The PDK used here is ASAP7 with modified .lib files: the timing, capacitance and power values were changed, while the .lef, .gds and wire RC files are unchanged. All results below are for the modified .lib, and differ from what the original PDK gives.

===== config.mk =====
export PLATFORM = asap7
export DESIGN_NAME = register_file
export DESIGN_NICKNAME = d
export VERILOG_FILES = /design/src/rtl/fpg8_pkg.sv /design/src/rtl/gpr_index_decode.sv /design/src/rtl/register_file.sv
export SDC_FILE = /design/constraint.sdc
export NUM_CORES = 1
export LEC_CHECK = 0
export ABC_AREA = 1
export ABC_CLOCK_PERIOD_IN_PS = 440
export BC_NLDM_LIB_FILES = /design/modified/asap7sc7p5t_AO_RVT_FF_nldm_211120.lib /design/modified/asap7sc7p5t_INVBUF_RVT_FF_nldm_220122.lib /design/modified/asap7sc7p5t_OA_RVT_FF_nldm_211120.lib /design/modified/asap7sc7p5t_SIMPLE_RVT_FF_nldm_211120.lib /design/modified/asap7sc7p5t_SEQ_RVT_FF_nldm_220123.lib
export BUFFER_PORTS_ARGS = -buffer_cell BUFx3_ASAP7_75t_R
export CAP_MARGIN = 20
export CORE_UTILIZATION = 50
export CORNER = BC
export CTS_CLUSTER_SIZE = 25
export DETAILED_ROUTE_END_ITERATION = 8
export PLACE_DENSITY = 0.68
export SYNTH_ARGS = -nofsm -noshare
export SYNTH_HDL_FRONTEND = slang
export SYNTH_SLANG_ARGS = --single-unit
export TNS_END_PERCENT = 20

===== constraint.sdc =====
# times in ps, capacitances in fF
create_clock -name clk -period 440 [get_ports clk]
set_input_delay 88 -clock clk [delete_from_list [all_inputs] [get_ports clk]]
set_output_delay 88 -clock clk [all_outputs]
set_load 1 [all_outputs]

===== src/rtl/fpg8_pkg.sv =====
// Shared constants for the fpg8 datapath: GPR select codes, instruction field
// positions, PSW bit indices and the register-index decode payload.
package fpg8_pkg;

    localparam int unsigned INSTR_W = 16;
    localparam int unsigned IDX_W   = 3;
    localparam int unsigned PSW_W   = 2;

    localparam logic [2:0] GPR_SEL_ZERO = 3'b000;
    localparam logic [2:0] GPR_SEL_PC   = 3'b001;
    localparam logic [2:0] GPR_SEL_RD1  = 3'b010;
    localparam logic [2:0] GPR_SEL_RD2  = 3'b011;
    localparam logic [2:0] GPR_SEL_RS1  = 3'b100;
    localparam logic [2:0] GPR_SEL_RS2  = 3'b101;

    localparam logic [IDX_W-1:0] PC_INDEX = 3'd7;

    // Low bit of each 3-bit register field inside the instruction word
    localparam int unsigned RD1_LSB = 3;
    localparam int unsigned RD2_LSB = 9;
    localparam int unsigned RS1_LSB = 6;
    localparam int unsigned RS2_LSB = 0;

    localparam int unsigned PSW_N = 1;
    localparam int unsigned PSW_Z = 0;

    typedef struct packed {
        logic             valid;
        logic [IDX_W-1:0] index;
        logic             psw_update;
    } gpr_decode_t;

endpackage


===== src/rtl/gpr_index_decode.sv =====
// Maps a GPR select code plus the current instruction word to a register
// index, a valid flag and whether a write through it updates the PSW.
module gpr_index_decode
    import fpg8_pkg::*;
(
    input  logic [2:0]         gpr_select,
    input  logic [INSTR_W-1:0] instruction,
    output gpr_decode_t        decode_c
);

    // Opcode bits carry no register field
    logic unused_opcode;
    assign unused_opcode = ^instruction[INSTR_W-1:12];

    always_comb begin
        decode_c = '0;
        case (gpr_select)
            GPR_SEL_PC: begin
                decode_c.valid = 1'b1;
                decode_c.index = PC_INDEX;
            end
            GPR_SEL_RD1: begin
                decode_c.valid      = 1'b1;
                decode_c.index      = instruction[RD1_LSB +: IDX_W];
                decode_c.psw_update = 1'b1;
            end
            GPR_SEL_RD2: begin
                decode_c.valid = 1'b1;
                decode_c.index = instruction[RD2_LSB +: IDX_W];
            end
            GPR_SEL_RS1: begin
                decode_c.valid = 1'b1;
                decode_c.index = instruction[RS1_LSB +: IDX_W];
            end
            GPR_SEL_RS2: begin
                decode_c.valid = 1'b1;
                decode_c.index = instruction[RS2_LSB +: IDX_W];
            end
            default: ;
        endcase
    end

endmodule


===== src/rtl/register_file.sv =====
// Eight-entry GPR file (R7 = PC) with N/Z status register.
// Define REGFILE_R0_ZERO_EN to hardwire R0 to zero.
module register_file
    import fpg8_pkg::*;
#(
    parameter int unsigned DATA_W   = 16,
    parameter int unsigned NUM_REGS = 8
) (
    input  logic               clk,
    input  logic               reset,
    input  logic [INSTR_W-1:0] instruction,
    input  logic               GPR_in,
    input  logic               GPR_out,
    input  logic [2:0]         GPR_select,
    input  logic [DATA_W-1:0]  bus_in,
    output logic [DATA_W-1:0]  bus_out,
    output logic [PSW_W-1:0]   PSW_bits,
    output logic [DATA_W-1:0]  pc_value
);

    logic [DATA_W-1:0] regs [NUM_REGS];
    logic [PSW_W-1:0]  psw_q;
    gpr_decode_t       dec;
    logic              wr_en;
    logic [DATA_W-1:0] rd_data;

    gpr_index_decode u_decode (
        .gpr_select (GPR_select),
        .instruction(instruction),
        .decode_c   (dec)
    );

    // R0 hardwiring masks both the write enable and the read data
    always_comb begin
        wr_en   = GPR_in && dec.valid;
        rd_data = regs[dec.index];
`ifdef REGFILE_R0_ZERO_EN
        if (dec.index == '0) begin
            wr_en   = 1'b0;
            rd_data = '0;
        end
`else
`endif
    end

    // Register and PSW update; reset wins over any pending write
    always_ff @(posedge clk) begin
        if (reset) begin
            for (int i = 0; i < int'(NUM_REGS); i++) begin
                regs[i] <= '0;
            end
            psw_q <= '0;
        end else begin
            if (wr_en) begin
                regs[dec.index] <= bus_in;
            end
            if (GPR_in && dec.psw_update) begin
                psw_q[PSW_N] <= bus_in[DATA_W-1];
                psw_q[PSW_Z] <= (bus_in == '0);
            end
        end
    end

    assign bus_out  = (GPR_out && dec.valid) ? rd_data : '0;
    assign PSW_bits = psw_q;
    assign pc_value = regs[PC_INDEX];

endmodule


===== asap7_excerpts/config.mk =====
# Excerpt of asap7/config.mk
# A value set with ?= is a default, which the design's own settings replace.
export DONT_USE_CELLS          = *x1p*_ASAP7* *xp*_ASAP7*
export DONT_USE_CELLS          += SDF* ICG*
export PLACE_DENSITY ?= 0.60
export MIN_ROUTING_LAYER       ?= M2
export MIN_CLK_ROUTING_LAYER   ?= M4
export MAX_ROUTING_LAYER       ?= M7

===== asap7_excerpts/tech.lef =====
# Excerpt of asap7/lef/asap7_tech_1x_201209.lef
LAYER M2
  TYPE ROUTING ;
  DIRECTION HORIZONTAL ;
  WIDTH 0.018 ;
  PITCH 0.045 0.036 ;
END M2
LAYER M3
  TYPE ROUTING ;
  DIRECTION VERTICAL ;
  PITCH 0.036 ;
  WIDTH 0.018 ;
END M3
LAYER M4
  TYPE ROUTING ;
  DIRECTION HORIZONTAL ;
  PITCH 0.048 ;
  WIDTH 0.024 ;
END M4
LAYER M5
  TYPE ROUTING ;
  DIRECTION VERTICAL ;
  PITCH 0.048 ;
  WIDTH 0.024 ;
END M5
LAYER M6
  TYPE ROUTING ;
  DIRECTION HORIZONTAL ;
  PITCH 0.064 ;
  WIDTH 0.032 ;
END M6
LAYER M7
  TYPE ROUTING ;
  DIRECTION VERTICAL ;
  PITCH 0.064 ;
  WIDTH 0.032 ;
  TYPE ROUTING ;
  DIRECTION VERTICAL ;
END M7
# Excerpt of asap7/lef/asap7sc7p5t_28_R_1x_220121a.lef
SITE asap7sc7p5t
  CLASS CORE ;
  SIZE 0.054 BY 0.270 ;
END asap7sc7p5t

===== asap7_excerpts/setRC.tcl =====
# Excerpt of asap7/setRC.tcl
# Resistance in kohm and capacitance in fF, per um of wire. Final timing uses extracted values instead.
set_layer_rc -layer M2 -resistance 4.62311E-02 -capacitance 1.84542E-01
set_layer_rc -layer M3 -resistance 3.63251E-02 -capacitance 1.53955E-01
set_layer_rc -layer M4 -resistance 2.03083E-02 -capacitance 1.89434E-01
set_layer_rc -layer M5 -resistance 1.93005E-02 -capacitance 1.71593E-01
set_layer_rc -layer M6 -resistance 1.18619E-02 -capacitance 1.76146E-01
set_layer_rc -layer M7 -resistance 1.25311E-02 -capacitance 1.47030E-01
set_wire_rc -signal -resistance 3.23151E-02 -capacitance 1.73323E-01
set_wire_rc -clock -resistance 5.13971E-02 -capacitance 1.44549E-01

===== asap7_excerpts/modified/cells.lib =====
/* modified .lib (not the original values) */
/* An excerpt, not the whole library; the values are the modified ones that the flow read. Cells:
   for some kinds of gate, the type with the most instances after synthesis (run 1). Some cells of
   the worst setup path after layout (run 1) are included. Delay tables are given for some arcs of
   that path, cut to the rows and columns near its slews and loads. Further tables are examples,
   with their first few index points only. All files have the units and conditions of the first.
   Other cells, attributes and tables are omitted. */
/* /design/modified/asap7sc7p5t_INVBUF_RVT_FF_nldm_220122.lib (modified) */
library (asap7sc7p5t_INVBUF_RVT_FF_nldm_211120) {
  delay_model : table_lookup;
  capacitive_load_unit (1,ff);
  leakage_power_unit : "1pW";
  time_unit : "1ps";
  voltage_unit : "1V";
  input_threshold_pct_fall : 50;
  input_threshold_pct_rise : 50;
  nom_voltage : 0.77;
  output_threshold_pct_fall : 50;
  output_threshold_pct_rise : 50;
  slew_lower_threshold_pct_fall : 10;
  slew_lower_threshold_pct_rise : 10;
  slew_upper_threshold_pct_fall : 90;
  slew_upper_threshold_pct_rise : 90;
  lu_table_template (delay_template_7x7_x1) {
    variable_1 : input_net_transition;
    variable_2 : total_output_net_capacitance;
  }
  cell (BUFx2_ASAP7_75t_R) {
    area : 0.0729;
    leakage_power () {
      value : 110.463;
    }
    pin (Y) {
      direction : output;
      function : "A";
      max_capacitance : 92.16;
    }
    pin (A) {
      direction : input;
      capacitance : 0.513567;
    }
  }
  cell (BUFx3_ASAP7_75t_R) {
    area : 0.08748;
    pin (Y) {
      direction : output;
      function : "A";
      max_capacitance : 92.16;
      timing () {
        related_pin : "A";
        timing_sense : positive_unate;
        timing_type : combinational;
        cell_rise (delay_template_7x7_x1) {
          index_1 ("5, 10, 20");
          index_2 ("1.44, 2.88, 5.76, 11.52");
          values ( \
            "8.35135, 9.5549, 11.6413, 15.4679", \
            "9.45202, 10.6399, 12.7184, 16.5395", \
            "11.3944, 12.5964, 14.684, 18.4741" \
          );
        }
      }
    }
    pin (A) {
      direction : input;
      capacitance : 0.617227;
    }
  }
  cell (INVx1_ASAP7_75t_R) {
    area : 0.04374;
    leakage_power () {
      value : 42.0749;
    }
    pin (Y) {
      direction : output;
      function : "!A";
      max_capacitance : 46.08;
    }
    pin (A) {
      direction : input;
      capacitance : 0.690553;
    }
  }
  cell (INVx4_ASAP7_75t_R) {
    area : 0.08748;
    pin (Y) {
      direction : output;
      function : "!A";
      max_capacitance : 184.32;
      timing () {
        related_pin : "A";
        timing_sense : negative_unate;
        timing_type : combinational;
        cell_fall (delay_template_7x7_x1) {
          index_1 ("10, 20");
          index_2 ("2.88, 5.76");
          values ( \
            "6.18382, 8.53538", \
            "7.77181, 10.8394" \
          );
        }
      }
    }
    pin (A) {
      direction : input;
      capacitance : 2.61923;
    }
  }
}
/* /design/modified/asap7sc7p5t_OA_RVT_FF_nldm_211120.lib (modified) */
library (asap7sc7p5t_OA_RVT_FF_nldm_211120) {
  lu_table_template (delay_template_7x7_x1) {
    variable_1 : input_net_transition;
    variable_2 : total_output_net_capacitance;
  }
  power_lut_template (power_template_7x7_x1) {
    variable_1 : input_transition_time;
    variable_2 : total_output_net_capacitance;
  }
  cell (OA21x2_ASAP7_75t_R) {
    area : 0.10206;
    pin (Y) {
      direction : output;
      function : "(A1 * B) + (A2 * B)";
      max_capacitance : 92.16;
      timing () {
        related_pin : "A1";
        timing_sense : positive_unate;
        timing_type : combinational;
        cell_rise (delay_template_7x7_x1) {
          index_1 ("5, 10, 20, 40");
          index_2 ("1.44, 2.88");
          values ( \
            "10.0993, 11.7333", \
            "11.0429, 12.6774", \
            "12.8522, 14.4698", \
            "15.504, 17.1621" \
          );
        }
      }
    }
    pin (A1) {
      direction : input;
      capacitance : 0.618357;
    }
    pin (A2) {
      direction : input;
      capacitance : 0.64849;
    }
    pin (B) {
      direction : input;
      capacitance : 0.636321;
    }
  }
  cell (OAI21x1_ASAP7_75t_R) {
    area : 0.11664;
    pin (Y) {
      direction : output;
      function : "(!A1 * !A2) + (!B)";
      max_capacitance : 46.08;
      timing () {
        related_pin : "A2";
        timing_sense : negative_unate;
        timing_type : combinational;
        cell_fall (delay_template_7x7_x1) {
          index_1 ("10, 20");
          index_2 ("0.72, 1.44, 2.88");
          values ( \
            "4.50553, 5.51864, 7.39117", \
            "5.35396, 6.49869, 8.5543" \
          );
        }
      }
    }
    pin (A1) {
      direction : input;
      capacitance : 1.23921;
    }
    pin (A2) {
      direction : input;
      capacitance : 1.07892;
    }
    pin (B) {
      direction : input;
      capacitance : 1.37889;
    }
  }
  cell (OAI22x1_ASAP7_75t_R) {
    area : 0.1458;
    leakage_power () {
      value : 109.271;
    }
    pin (Y) {
      direction : output;
      function : "(!A1 * !A2) + (!B1 * !B2)";
      max_capacitance : 46.08;
      internal_power () {
        related_pin : "B2";
        when : "(!A1 * A2 * !B1)";
        rise_power (power_template_7x7_x1) {
          index_1 ("5, 10");
          index_2 ("0.72, 1.44");
          values ( \
            "0.378069, 0.379073", \
            "0.37159, 0.3719" \
          );
        }
      }
    }
    pin (A1) {
      direction : input;
      capacitance : 1.19764;
    }
    pin (A2) {
      direction : input;
      capacitance : 1.33519;
    }
    pin (B1) {
      direction : input;
      capacitance : 1.10439;
    }
    pin (B2) {
      direction : input;
      capacitance : 1.24926;
    }
  }
}
/* /design/modified/asap7sc7p5t_SIMPLE_RVT_FF_nldm_211120.lib (modified) */
library (asap7sc7p5t_SIMPLE_RVT_FF_nldm_250407) {
  lu_table_template (delay_template_7x7) {
    variable_1 : input_net_transition;
    variable_2 : total_output_net_capacitance;
  }
  power_lut_template (power_template_7x7) {
    variable_1 : input_transition_time;
    variable_2 : total_output_net_capacitance;
  }
  cell (AND4x1_ASAP7_75t_R) {
    area : 0.10206;
    cell_leakage_power : 54.1556;
    leakage_power () {
      value : 54.1556;
    }
    pin (Y) {
      direction : output;
      function : "(A * B * C * D)";
      max_capacitance : 46.08;
      timing () {
        related_pin : "A";
        timing_sense : positive_unate;
        timing_type : combinational;
        cell_rise (delay_template_7x7) {
          index_1 ("5, 10");
          index_2 ("0.72, 1.44");
          values ( \
            "18.4633, 21.262", \
            "19.5861, 22.3836" \
          );
        }
      }
    }
    pin (A) {
      direction : input;
      capacitance : 0.591831;
    }
    pin (B) {
      direction : input;
      capacitance : 0.552473;
    }
    pin (C) {
      direction : input;
      capacitance : 0.5509;
    }
    pin (D) {
      direction : input;
      capacitance : 0.56705;
    }
  }
  cell (NAND2x1_ASAP7_75t_R) {
    area : 0.08748;
    cell_leakage_power : 48.9253;
    leakage_power () {
      value : 48.9253;
    }
    pin (Y) {
      direction : output;
      function : "(!A) + (!B)";
      max_capacitance : 46.08;
    }
    pin (A) {
      direction : input;
      capacitance : 1.15451;
    }
    pin (B) {
      direction : input;
      capacitance : 1.15619;
    }
  }
  cell (NAND2x2_ASAP7_75t_R) {
    area : 0.1458;
    pin (Y) {
      direction : output;
      function : "(!A) + (!B)";
      max_capacitance : 92.16;
      timing () {
        related_pin : "B";
        timing_sense : negative_unate;
        timing_type : combinational;
        cell_rise (delay_template_7x7) {
          index_1 ("10, 20");
          index_2 ("11.52, 23.04, 46.08, 92.16");
          values ( \
            "14.1946, 24.1683, 43.9875, 83.5374", \
            "16.3995, 26.3996, 46.2485, 85.8358" \
          );
        }
      }
    }
    pin (A) {
      direction : input;
      capacitance : 2.24603;
    }
    pin (B) {
      direction : input;
      capacitance : 2.37728;
    }
  }
  cell (NOR2x1_ASAP7_75t_R) {
    area : 0.08748;
    cell_leakage_power : 46.3316;
    leakage_power () {
      value : 46.3316;
    }
    pin (Y) {
      direction : output;
      function : "(!A * !B)";
      max_capacitance : 46.08;
      internal_power () {
        related_pin : "B";
        rise_power (power_template_7x7) {
          index_1 ("5, 10");
          index_2 ("0.72, 1.44");
          values ( \
            "0.594433, 0.60817", \
            "0.579159, 0.590551" \
          );
        }
      }
    }
    pin (A) {
      direction : input;
      capacitance : 0.926024;
    }
    pin (B) {
      direction : input;
      capacitance : 0.938561;
    }
  }
  cell (NOR2x2_ASAP7_75t_R) {
    area : 0.1458;
    pin (Y) {
      direction : output;
      function : "(!A * !B)";
      max_capacitance : 92.16;
      timing () {
        related_pin : "B";
        timing_sense : negative_unate;
        timing_type : combinational;
        cell_rise (delay_template_7x7) {
          index_1 ("5, 10, 20");
          index_2 ("2.88, 5.76, 11.52");
          values ( \
            "5.81005, 8.5518, 13.935", \
            "6.89725, 9.65095, 15.0521", \
            "8.66743, 11.9088, 17.3376" \
          );
        }
      }
    }
    pin (A) {
      direction : input;
      capacitance : 1.79206;
    }
    pin (B) {
      direction : input;
      capacitance : 1.89259;
    }
  }
  cell (OR4x1_ASAP7_75t_R) {
    area : 0.10206;
    cell_leakage_power : 71.7046;
    leakage_power () {
      value : 71.7046;
    }
    pin (Y) {
      direction : output;
      function : "(A) + (B) + (C) + (D)";
      max_capacitance : 46.08;
      timing () {
        related_pin : "A";
        timing_sense : positive_unate;
        timing_type : combinational;
        cell_rise (delay_template_7x7) {
          index_1 ("5, 10, 20");
          index_2 ("0.72, 1.44, 2.88");
          values ( \
            "8.65943, 10.4474, 13.8005", \
            "9.89671, 11.6868, 15.0497", \
            "11.6023, 13.428, 16.8196" \
          );
        }
      }
    }
    pin (A) {
      direction : input;
      capacitance : 0.604376;
    }
    pin (B) {
      direction : input;
      capacitance : 0.564553;
    }
    pin (C) {
      direction : input;
      capacitance : 0.563347;
    }
    pin (D) {
      direction : input;
      capacitance : 0.580008;
    }
  }
}
/* /design/modified/asap7sc7p5t_SEQ_RVT_FF_nldm_220123.lib (modified) */
library (asap7sc7p5t_SEQ_RVT_FF_nldm_220123) {
  lu_table_template (delay_template_7x7) {
    variable_1 : input_net_transition;
    variable_2 : total_output_net_capacitance;
  }
  power_lut_template (passive_power_template_7x1) {
    variable_1 : input_transition_time;
  }
  cell (DFFHQNx1_ASAP7_75t_R) {
    area : 0.2916;
    leakage_power () {
      value : 141.656;
    }
    pin (QN) {
      direction : output;
      function : "IQN";
      max_capacitance : 46.08;
      timing () {
        related_pin : "CLK";
        timing_sense : non_unate;
        timing_type : rising_edge;
        cell_rise (delay_template_7x7) {
          index_1 ("5, 10");
          index_2 ("0.72, 1.44");
          values ( \
            "27.679, 30.4107", \
            "28.9688, 31.6678" \
          );
        }
      }
    }
    pin (CLK) {
      direction : input;
      capacitance : 0.52723;
      internal_power () {
        when : "(!D * !QN)";
        fall_power (passive_power_template_7x1) {
          index_1 ("5, 10");
          values ( \
            "0.905123, 0.897817" \
          );
        }
      }
    }
    pin (D) {
      direction : input;
      capacitance : 0.627563;
    }
    ff (IQN,IQNN) {
      clocked_on : "CLK";
      next_state : "!D";
    }
  }
}

Results with the modified .lib:
======== Yosys cells after proc, flatten, opt, wreduce, memory -nomap -nowiden ========
Memories as Yosys holds them, arrays and structs flattened.
Index checks and enable logic that the tools add are counted.
storage, ports and cells
  bits in registers ....................... 2
  RAM bits ................................ 128
  input port bits ......................... 39
  logic and storage cells ................. 23
  memories kept ........................... 1
memories
  memory  words  bits a word  read ports  clocked after memory_dff  wr ports  RTL line             source
  regs    8      16           2           0                         8         register_file.sv:21  logic [DATA_W-1:0] regs [NUM_REGS];
cells by class
  equality and inequality tests ........... 5
  multiplexer cells ....................... 11
  reduce and logical (&&, ||, !) cells .... 5
operators with widths
  cell                count
  $mux 16             2
  $pmux 4 s5          1
  $logic_not 16->1    1
  $reduce_or 16->1    1
  $mux 1              7
  $eq 3x2->1 const B  2
  $eq 3x3->1 const B  2
  $eq 3x1->1 const B  1
  $logic_and 1x1->1   3
  $mux 3              1

======== Depth between registers and ports, before layout ========
Gate-level depths: netlist (run 1).
  word-level depth ........................ 8
  mapped depth ............................ 12
  gate-level depth less buffers ........... 10

======== Hierarchy ========
A second synthesis (run 1) with hierarchy kept.
second synthesis, totals
  cells, all modules ...................... 760
  area, all modules ....................... 104.961 um^2
modules (own cells, without submodules)
  module            instances  cells an instance  area each (um^2)  seq. area each (um^2)
  register_file     1          718                100.864           37.908
  gpr_index_decode  1          42                 4.097             0.000

======== Worst setup path before layout (run 1) ========
Ideal clock, no wire load.
  kind .................................... input-to-output
  start point ............................. input GPR_select[2]
  end point ............................... output bus_out[10]
  arrival ................................. 205.8 ps
  data required time ...................... 352.0 ps
  slack ................................... 146.2 ps
  stages on the path ...................... 11
  cells stage by stage .................... BUFx6f INVx4 NOR2x2 NAND3x1 NAND2x1 NOR2x1 NOR2x2 BUFx2 OAI21x1 NAND2x1 OA21x2
on the way
  cells in the longest elaborated chain, start to end .. 4
  elaborated cells on any way between the ends .. 9
  classes of those cells .................. eq/ne: 5; mux: 2; reduce/logical: 1; memory: 1
RTL lines
  item                                                      RTL line                source
  start: declaration                                        register_file.sv:14     input logic [2:0] GPR_select,
  $eq 3x3->1, or another cell as far along                  gpr_index_decode.sv:17  case (gpr_select)
  $pmux 4 s5 (*)                                            gpr_index_decode.sv:17
  $mem_v2 8x16 / $logic_and 1x1->1 (equally long branches)  -
  $mux 16 (*)                                               register_file.sv:64     assign bus_out = (GPR_out && dec.valid) ? rd_data : '0;
  end: declaration                                          register_file.sv:16     output logic [DATA_W-1:0] bus_out,
Every way passes the cells marked *; elsewhere a longest branch is shown, timed or not.

======== Worst setup path in the final report (run 1) ========
  start point ............................. input GPR_select[2]
  end point ............................... output bus_out[7]
Same word-level chain as after synthesis.

======== Use of the excerpt's cells after synthesis (run 1) ========
instances and area
  cell type                     count  area (um^2)
  DFFHQNx1                      130    37.908
  OAI22x1                       128    18.662
  NOR2x1                        78     6.823
  OAI21x1                       73     8.515
  NAND2x1                       45     3.937
  INVx1                         45     1.968
  BUFx2                         31     2.260
  OA21x2                        23     2.347
  NAND2x2                       13     1.895
  NOR2x2                        9      1.312
  BUFx3                         3      0.262
  AND4x1                        2      0.204
  OR4x1                         2      0.204
  INVx4                         2      0.175
  types not in the excerpt (9)  94     14.347
  total                         678    100.821

======== Slew, load and delay along the final worst setup path (run 1) ========
Extracted parasitics: loads include the wires, and delays are computed at the effective capacitance, not at the whole load.
start of the path
  kind .................................... input-to-output
  arrival at the input port ............... 88.0 ps
arc by arc
  cell type  timing arc  edge in and out  input wire delay (ps)  slew at the input (ps)  load capacitance (fF)  cell delay (ps)
  BUFx3      A -> Y      rise -> rise     0.0                    0.1                     9.19                   12.4
  INVx4      A -> Y      rise -> fall     1.0                    16.6                    4.45                   8.6
  NOR2x2     B -> Y      fall -> rise     0.4                    11.3                    9.47                   13.0
  NAND3x1    A -> Y      rise -> fall     0.7                    23.6                    2.45                   8.5
  NAND2x2    B -> Y      fall -> rise     0.2                    12.4                    37.17                  27.9
  NOR2x1     B -> Y      rise -> fall     3.3                    85.6                    1.19                   12.6
  BUFx6f     A -> Y      fall -> fall     0.0                    15.4                    77.45                  18.8
  NOR2x1     B -> Y      fall -> rise     28.3                   98.6                    1.12                   13.2
  OAI21x1    A2 -> Y     rise -> fall     0.0                    17.9                    1.19                   5.9
  NAND2x1    A -> Y      fall -> rise     0.1                    14.2                    1.57                   8.5
  OA21x2     A1 -> Y     rise -> rise     0.4                    10.3                    0.64                   10.2
  BUFx3      A -> Y      rise -> rise     0.0                    4.4                     1.22                   8.0
at the end point
  arrival ................................. 270.1 ps
  data required time ...................... 352.0 ps
  slack ................................... 81.9 ps

Results with the modified .lib:
==> results.toml, run 1 <==
[clock_tree]
cts_made_buffers = 17
cts_resized = 0
clk_latency_ps = 44
htreeDepth = 4
ctsRootBufferMaster = "BUFx4"
ctsLongestPathBuffers = 2
cts.sinks = 130
clk_pin_slew_ps = 8
cts_hold_buf = 0
cts_tree = "done"
cts_setup_buffers = 0

[yosys]
async_reset_ff_share_pct = 0
synth_area_leaders = "DFFHQNx1 38%, OAI22x1 19%, NOR3x1 11%, OAI21x1 8.4%, NOR2x1 6.8%"
syn_inst = 678
postSynthAreaPerCell_um2 = 0.1487
syn_nets = 717
synth_ff_type = "DFFHQNx1"
seq_area_frac_synth_pct = 37.60
yosys-top-cells-count = "130 x DFFHQNx1, 128 x OAI22x1, 78 x NOR2x1"
ys_types = 23
syn_area_um2 = 100.8
ys.warnings.count = 1
synth_area_leader_cell = "DFFHQNx1"
ys_seq_elements = 130
synth.top_cell.area_share_pct = 37.60
post-synth-top-count-cell = "DFFHQNx1"

[sta]
fin_crit_ps = 358.1
fmaxAchievable_mhz = 2792
setup_viol = 0
tns_ps = 0
hold_viol_final = 0
finalCritPeriodShare_pct = 81.39
maxSlewHeadroom_pct = 54.70
maxSlewViolCount = 0
rsz0062_at_grt = "false"
worst_pin_slew_ps = 144.9
fin_skew_ps = 0

[placed_design]
place_congestion = 0.5428
placed_cells = 808
io_buffers = 68
dpl.hpwl_mm = 1.409

[min_path]
min_path_type = "flip-flop to flip-flop"

[cells_and_area]
antenna-diode-count = 0
final_cell_count_no_fill = 840
layout-drive-gt1-share_pct = 21.47
syn2layout_area_growth_pct = 9.833
fin_nets = 762

[flow_run]
cap_violations = 0

[worst_setup_path]
cp_max_fo = 65
slowest_stage = "NAND2x2"
critical_path.endpoint_type = "primary output"
crit_arrival_ps = 270
worst_setup_path_start_kind = "input port"
max_stage_delay_ps = 28
crit_chain = "BUFx3 -> INVx4 -> NOR2x2 -> NAND3x1 -> NAND2x2 -> NOR2x1 -> BUFx6f -> NOR2x1 -> OAI21x1 -> NAND2x1 -> OA21x2 -> BUFx3"
critPathRequiredTime_ps = 352
critPathKind = "input port to primary output"

[global_routing]
grt_overflow_total = 0
grt_pass1_wl_mm = 3.333
grt_pass1_vias = 6277
grt_max_degree = 66
grt.total_usage_pct = 10.25

[floorplanning]
die_y_um = 16.20
fp.dieArea_um2 = 262.4
die_w_um = 16.20
start_util_pct = 50.76
placementRows = 52
core_region_area_um2 = 198.6
pin_count = 73

[route]
num_vias = 6514
initialDrtViolationCount = 79
ant_nets = 0
dr.pass1.iters = 3
wirelength_mm = 2.167
drc_errors = 0
vias_per_cell = 7.755
wl_per_cell_um = 2.580

[pwr]
finalPower_w = 0.001123
peakVddDrop_uv = 2691
p_per_area_nw_per_um2 = 10140
p_leak_nw = 59.23

[status]
outcome = "complete, no violations"
-- worst paths after layout --
kind	end	startpoint	slack (ps)	depth (start not counted)
setup / recovery	bus_out[7]	GPR_select[2]	82	12
hold / removal	regs[5][12]$_SDFFCE_PN0P_	regs[5][12]$_SDFFCE_PN0P_	27	1
setup reg to reg	PSW_bits[1]$_SDFFE_PP0P_	PSW_bits[1]$_SDFFE_PP0P_	376	3
hold reg to reg	regs[5][12]$_SDFFCE_PN0P_	regs[5][12]$_SDFFCE_PN0P_	27	1
-- final cells by class --
class,instances,area (µm²)
fillers,1006,87.90
inverters,54,2.624
multi-input cells,449,56.07
clock buffers,20,3.718
clock inverters,12,0.9914
repair buffers,71,6.386
well taps,104,3.033
flip-flops and latches,130,37.91
-- per-layer routing --
layer | up-vias | track usage [%] | wire length, µm
M7 | - | 0 | 0
M6 | 0 | 0 | 0
M5 | 0 | 2.234 | 44
M4 | 45 | 2.630 | 178
M3 | 337 | 20.89 | 1074
M2 | 3660 | 23.99 | 869
M1 | 2472 | - | -
-- power breakdown --
part,switching (W),internal (W),total (W)
sequential,0.00000909,0.000578,0.000587
clock,0.000194,0.000209,0.000403
combinational,0.000104,0.0000297,0.000133
total,0.000307,0.000816,0.00112
-- critical path, delay by kind of cell --
kind	cells	cell delay (ps)
AOI/OAI and AO/OA	2	16
buffers and inverters	4	48
and+or+nand+nor	6	84
-- through the flow --
step / setup WS (ps) / instance area [µm²] / hold WS, ps / util, %
floorplan: 146.2 / 100.8 / 26.31 / -
global placement: 90.03 / 106.0 / 26.74 / 53.38
detailed placement: 88.43 / 106.0 / 26.91 / 53.38
CTS: 88.38 / 110.7 / 27.08 / 55.75
global route: 82.96 / 110.7 / 27.32 / 55.75
finish: 81.89 / 110.7 / 27.02 / 55.75
-- registers in the layout (all words and copies together), names as in the netlist --
name      flops
regs        128
PSW_bits      2
-- cells in the final DEF (no fill, tap or decap), types with 2 or more instances in the layout --
cell type,count
NOR2x1,78
BUFx4f,3
BUFx6f,3
INVx3,3
NAND2x2,14
INVx4,6
BUFx3,68
INVx6,2
NOR3x1,68
NOR2x2,9
OA21x2,23
OAI21x1,73
INVx5,2
NAND2x1,44
AND4x1,2
DFFHQNx1,130
INVx2,8
INVx1,45
OAI22x1,128
NAND3x1,7
OR4x1,2
BUFx10,16
-- cells by family after synthesis --
family	Yosys count	synth area share (%)
and+or+nand+nor	225	26.28
DFF	130	37.60
buffers and inverters	99	6.840
AOI/OAI and AO/OA	224	29.28
Power figures use the tool's default switching activity.
==> run 2: changes to the inputs <==
--- a/config.mk
+++ b/config.mk
@@ -5,8 +5,8 @@
 export SDC_FILE = /design/constraint.sdc
 export NUM_CORES = 1
 export LEC_CHECK = 0
-export ABC_AREA = 1
-export ABC_CLOCK_PERIOD_IN_PS = 440
+export ABC_AREA = 0
+export ABC_CLOCK_PERIOD_IN_PS = 360
 export BC_NLDM_LIB_FILES = /design/modified/asap7sc7p5t_AO_RVT_FF_nldm_211120.lib /design/modified/asap7sc7p5t_INVBUF_RVT_FF_nldm_220122.lib /design/modified/asap7sc7p5t_OA_RVT_FF_nldm_211120.lib /design/modified/asap7sc7p5t_SIMPLE_RVT_FF_nldm_211120.lib /design/modified/asap7sc7p5t_SEQ_RVT_FF_nldm_220123.lib
 export BUFFER_PORTS_ARGS = -buffer_cell BUFx3_ASAP7_75t_R
 export CAP_MARGIN = 20
==> constraint.sdc (replaced) <==
# times in ps, capacitances in fF
create_clock -name clk -period 360 [get_ports clk]
set_input_delay 72 -clock clk [delete_from_list [all_inputs] [get_ports clk]]
set_output_delay 72 -clock clk [all_outputs]
set_load 1 [all_outputs]
Results with the modified .lib:
==> results.toml, run 2 <==
[floorplanning]
die_w_um = 16.18
die_y_um = 16.18
core_region_area_um2 = 198.6
fp.dieArea_um2 = 261.9
start_util_pct = 50.64
pin_count = 73
placementRows = 52

[sta]
maxSlewHeadroom_pct = -28.47
maxSlewViolCount = 65
rsz0062_at_grt = "false"
worst_pin_slew_ps = 411.1
fmaxAchievable_mhz = 3132
finalCritPeriodShare_pct = 88.70
fin_skew_ps = 0
setup_viol = 0
holdWs_ps = 34.08
tns_ps = 0
finalWorstSetupSlack_ps = 40.69
fin_crit_ps = 319.3
hold_viol_final = 0

[clock_tree]
clk_pin_slew_ps = 7
ctsLongestPathBuffers = 2
htreeDepth = 4
cts_tree = "done"
cts_hold_buf = 0
ctsRootBufferMaster = "BUFx4"
cts.sinks = 130
cts_resized = 0
cts_made_buffers = 17
cts_setup_buffers = 0
clk_latency_ps = 41

[pwr]
clockPowerShare_pct = 33.0
peakVddDrop_uv = 3595
p_leak_nw = 65.31
p_per_area_nw_per_um2 = 13090
p_switching_w = 0.0003510
netSwitchingFraction_pct = 24.79
combPwrFrac_pct = 14.8
power_frac_seq_pct = 52.1
p_int_w = 0.001065

[cells_and_area]
finalInstanceArea_um2 = 108.1
layout_commonest_cell = "DFFHQNx1"
fin_nets = 779
largest_reg_flops = 128
mostFrequentLayoutCells = "130 x DFFHQNx1, 128 x NAND2x1, 81 x BUFx3, 79 x OA21x2, 66 x OAI21x1"
syn2layout_area_growth_pct = 7.509
antenna-diode-count = 0
layout-drive-gt1-share_pct = 35.95
fillers = 1015
top_register = "regs"
final_cell_count_no_fill = 855

[placed_design]
dpl_cell_area_um2 = 103.6
placed_cells = 825
pre_cts_ws_ps = 43.69
io_buffers = 68
place_congestion = 0.5371
dpl.hpwl_mm = 1.325

[route]
vias_per_cell = 7.829
wl_per_cell_um = 2.338
num_vias = 6694
wirelength_mm = 1.999
ant_nets = 0
initialDrtViolationCount = 177
dr.pass1.iters = 3
drc_errors = 0

[global_routing]
grt_pass1_vias = 6327
grt_max_degree = 102
grt_pass1_wl_mm = 3.166
grt.total_usage_pct = 9.534
grt_overflow_total = 0

[worst_setup_path]
critPathKind = "input port to primary output"
reg2reg_from = "regs[0][2]$_SDFFCE_PN0P_"
cp_max_fo = 16
cp.depth = 8
crit_chain = "BUFx3 -> INVx2 -> OA211x2 -> AOI221x1 -> NOR2x1 -> AO33x2 -> OA21x2 -> BUFx3"
r2r-end = "regs[0][2]$_SDFFCE_PN0P_"
critPathBufInv = 3
r2r_slack_ps = 293
critical_path.endpoint_type = "primary output"
worst_setup_path_start_kind = "input port"
path_common_cell = "BUFx3"
max_stage_delay_ps = 42
crit_arrival_ps = 247
worst-r2r-cell-count = 2
slowest_stage = "AO33x2"
critPathRequiredTime_ps = 288
crit_family = "compound AO/OA/AOI/OAI gates"

[min_path]
min_path_type = "flip-flop to flip-flop"
whs_path_depth = 2
worst_hold_startpoint = "regs[3][14]$_SDFFCE_PN0P_"
min_to = "regs[3][14]$_SDFFCE_PN0P_"

[yosys]
syn_nets = 760
ys_types = 34
synth_area_leaders = "DFFHQNx1 38%, NAND2x1 11%, NOR3x1 10%, OA21x2 8.0%, OAI21x1 7.7%"
yosys-top-cells-count = "130 x DFFHQNx1, 128 x NAND2x1, 79 x OA21x2"
post-synth-top-count-cell = "DFFHQNx1"
ys.warnings.count = 1
synth.top_cell.area_share_pct = 37.69
async_reset_ff_share_pct = 0
seq_area_frac_synth_pct = 37.69
synth_ff_type = "DFFHQNx1"
syn_area_um2 = 100.6
postSynthAreaPerCell_um2 = 0.1395
synth_area_leader_cell = "DFFHQNx1"
ys_seq_elements = 130
syn_inst = 721

[flow_run]
cap_violations = 0

[status]
failed_checks = "max-slew violations"
outcome = "finished, violations left"
==> run 2: cell count changes after synthesis, sizes merged, moves of 5 or more <==
cell | before | now
AND2 | 0 | 7
AO21 | 0 | 65
AO33 | 0 | 30
AOI21 | 0 | 5
BUF | 45 | 85
INV | 54 | 27
NAND2 | 58 | 128
NAND3 | 7 | 1
NOR2 | 87 | 2
OA21 | 23 | 79
OA211 | 0 | 7
OAI21 | 73 | 66
OAI22 | 128 | 0
OR4 | 2 | 9
==> run 2: metal layers <==
layer	global-route usage (%)	wire length [µm]	vias up
M1	-	-	2561
M2	21.91	795	3749
M3	18.97	990	353
M4	3.347	175	31
M5	2.234	39	0
M6	0	0	0
M7	0	0	-
==> run 2: area by class of cell <==
| type | instances | area (µm²) | share of cell area (%) |
|---|---|---|---|
| flip-flops and latches | 130 | 37.91 | 35.05 |
| clock buffers | 24 | 4.155 | 3.843 |
| clock inverters | 6 | 0.3499 | 0.3236 |
| repair buffers | 85 | 8.252 | 7.631 |
| inverters | 27 | 1.268 | 1.173 |
| multi-input cells | 479 | 53.17 | 49.17 |
| well taps | 104 | 3.033 | 2.804 |
==> run 2: power groups by stage <==
stage | Combinational, W | Sequential, W | Clock, W
after CTS | 0.000209 | 0.000739 | 0.000472
final | 0.000210 | 0.000738 | 0.000468
after global routing | 0.000220 | 0.000738 | 0.000490
after detailed placement | 0.000209 | 0.000753 | 0
after global placement | 0.000207 | 0.000752 | 0
after floorplan | 0.000174 | 0.000751 | 0
==> run 2: how the worst max path moves through the flow <==
stage / from / end / slack (ps)
final: GPR_select[1] / bus_out[4] / 41
after global routing: GPR_select[1] / bus_out[4] / 36
after CTS: GPR_select[1] / bus_out[4] / 43
after detailed placement: GPR_select[1] / bus_out[4] / 44
after global placement: GPR_select[0] / bus_out[4] / 47
after floorplan: GPR_select[2] / bus_out[10] / 86
==> run 2: worst reg2reg max path: cells and delay by family (launching register included) <==
kind,cells,stage delay [ps]
AO/OA/AOI/OAI,1,21
flip-flops,1,34
AND/OR/NAND/NOR,1,8
==> run 2: kinds of logic (layout without fill, tap and decap cells) <==
| group | Yosys count | count (layout) | synth area share (%) |
|---|---|---|---|
| buf+inv | 112 | 142 | 9.451 |
| simple gates | 220 | 220 | 24.12 |
| compound gates | 259 | 259 | 28.74 |
| flops | 130 | 130 | 37.69 |
==> run 2: stage by stage <==
step	utilization [%]	power [W]
finish	54.44	0.001416
global route	54.44	0.001448
CTS	54.44	0.001420
detailed placement	52.17	0.0009614
global placement	52.17	0.0009588
floorplan	-	0.0009256
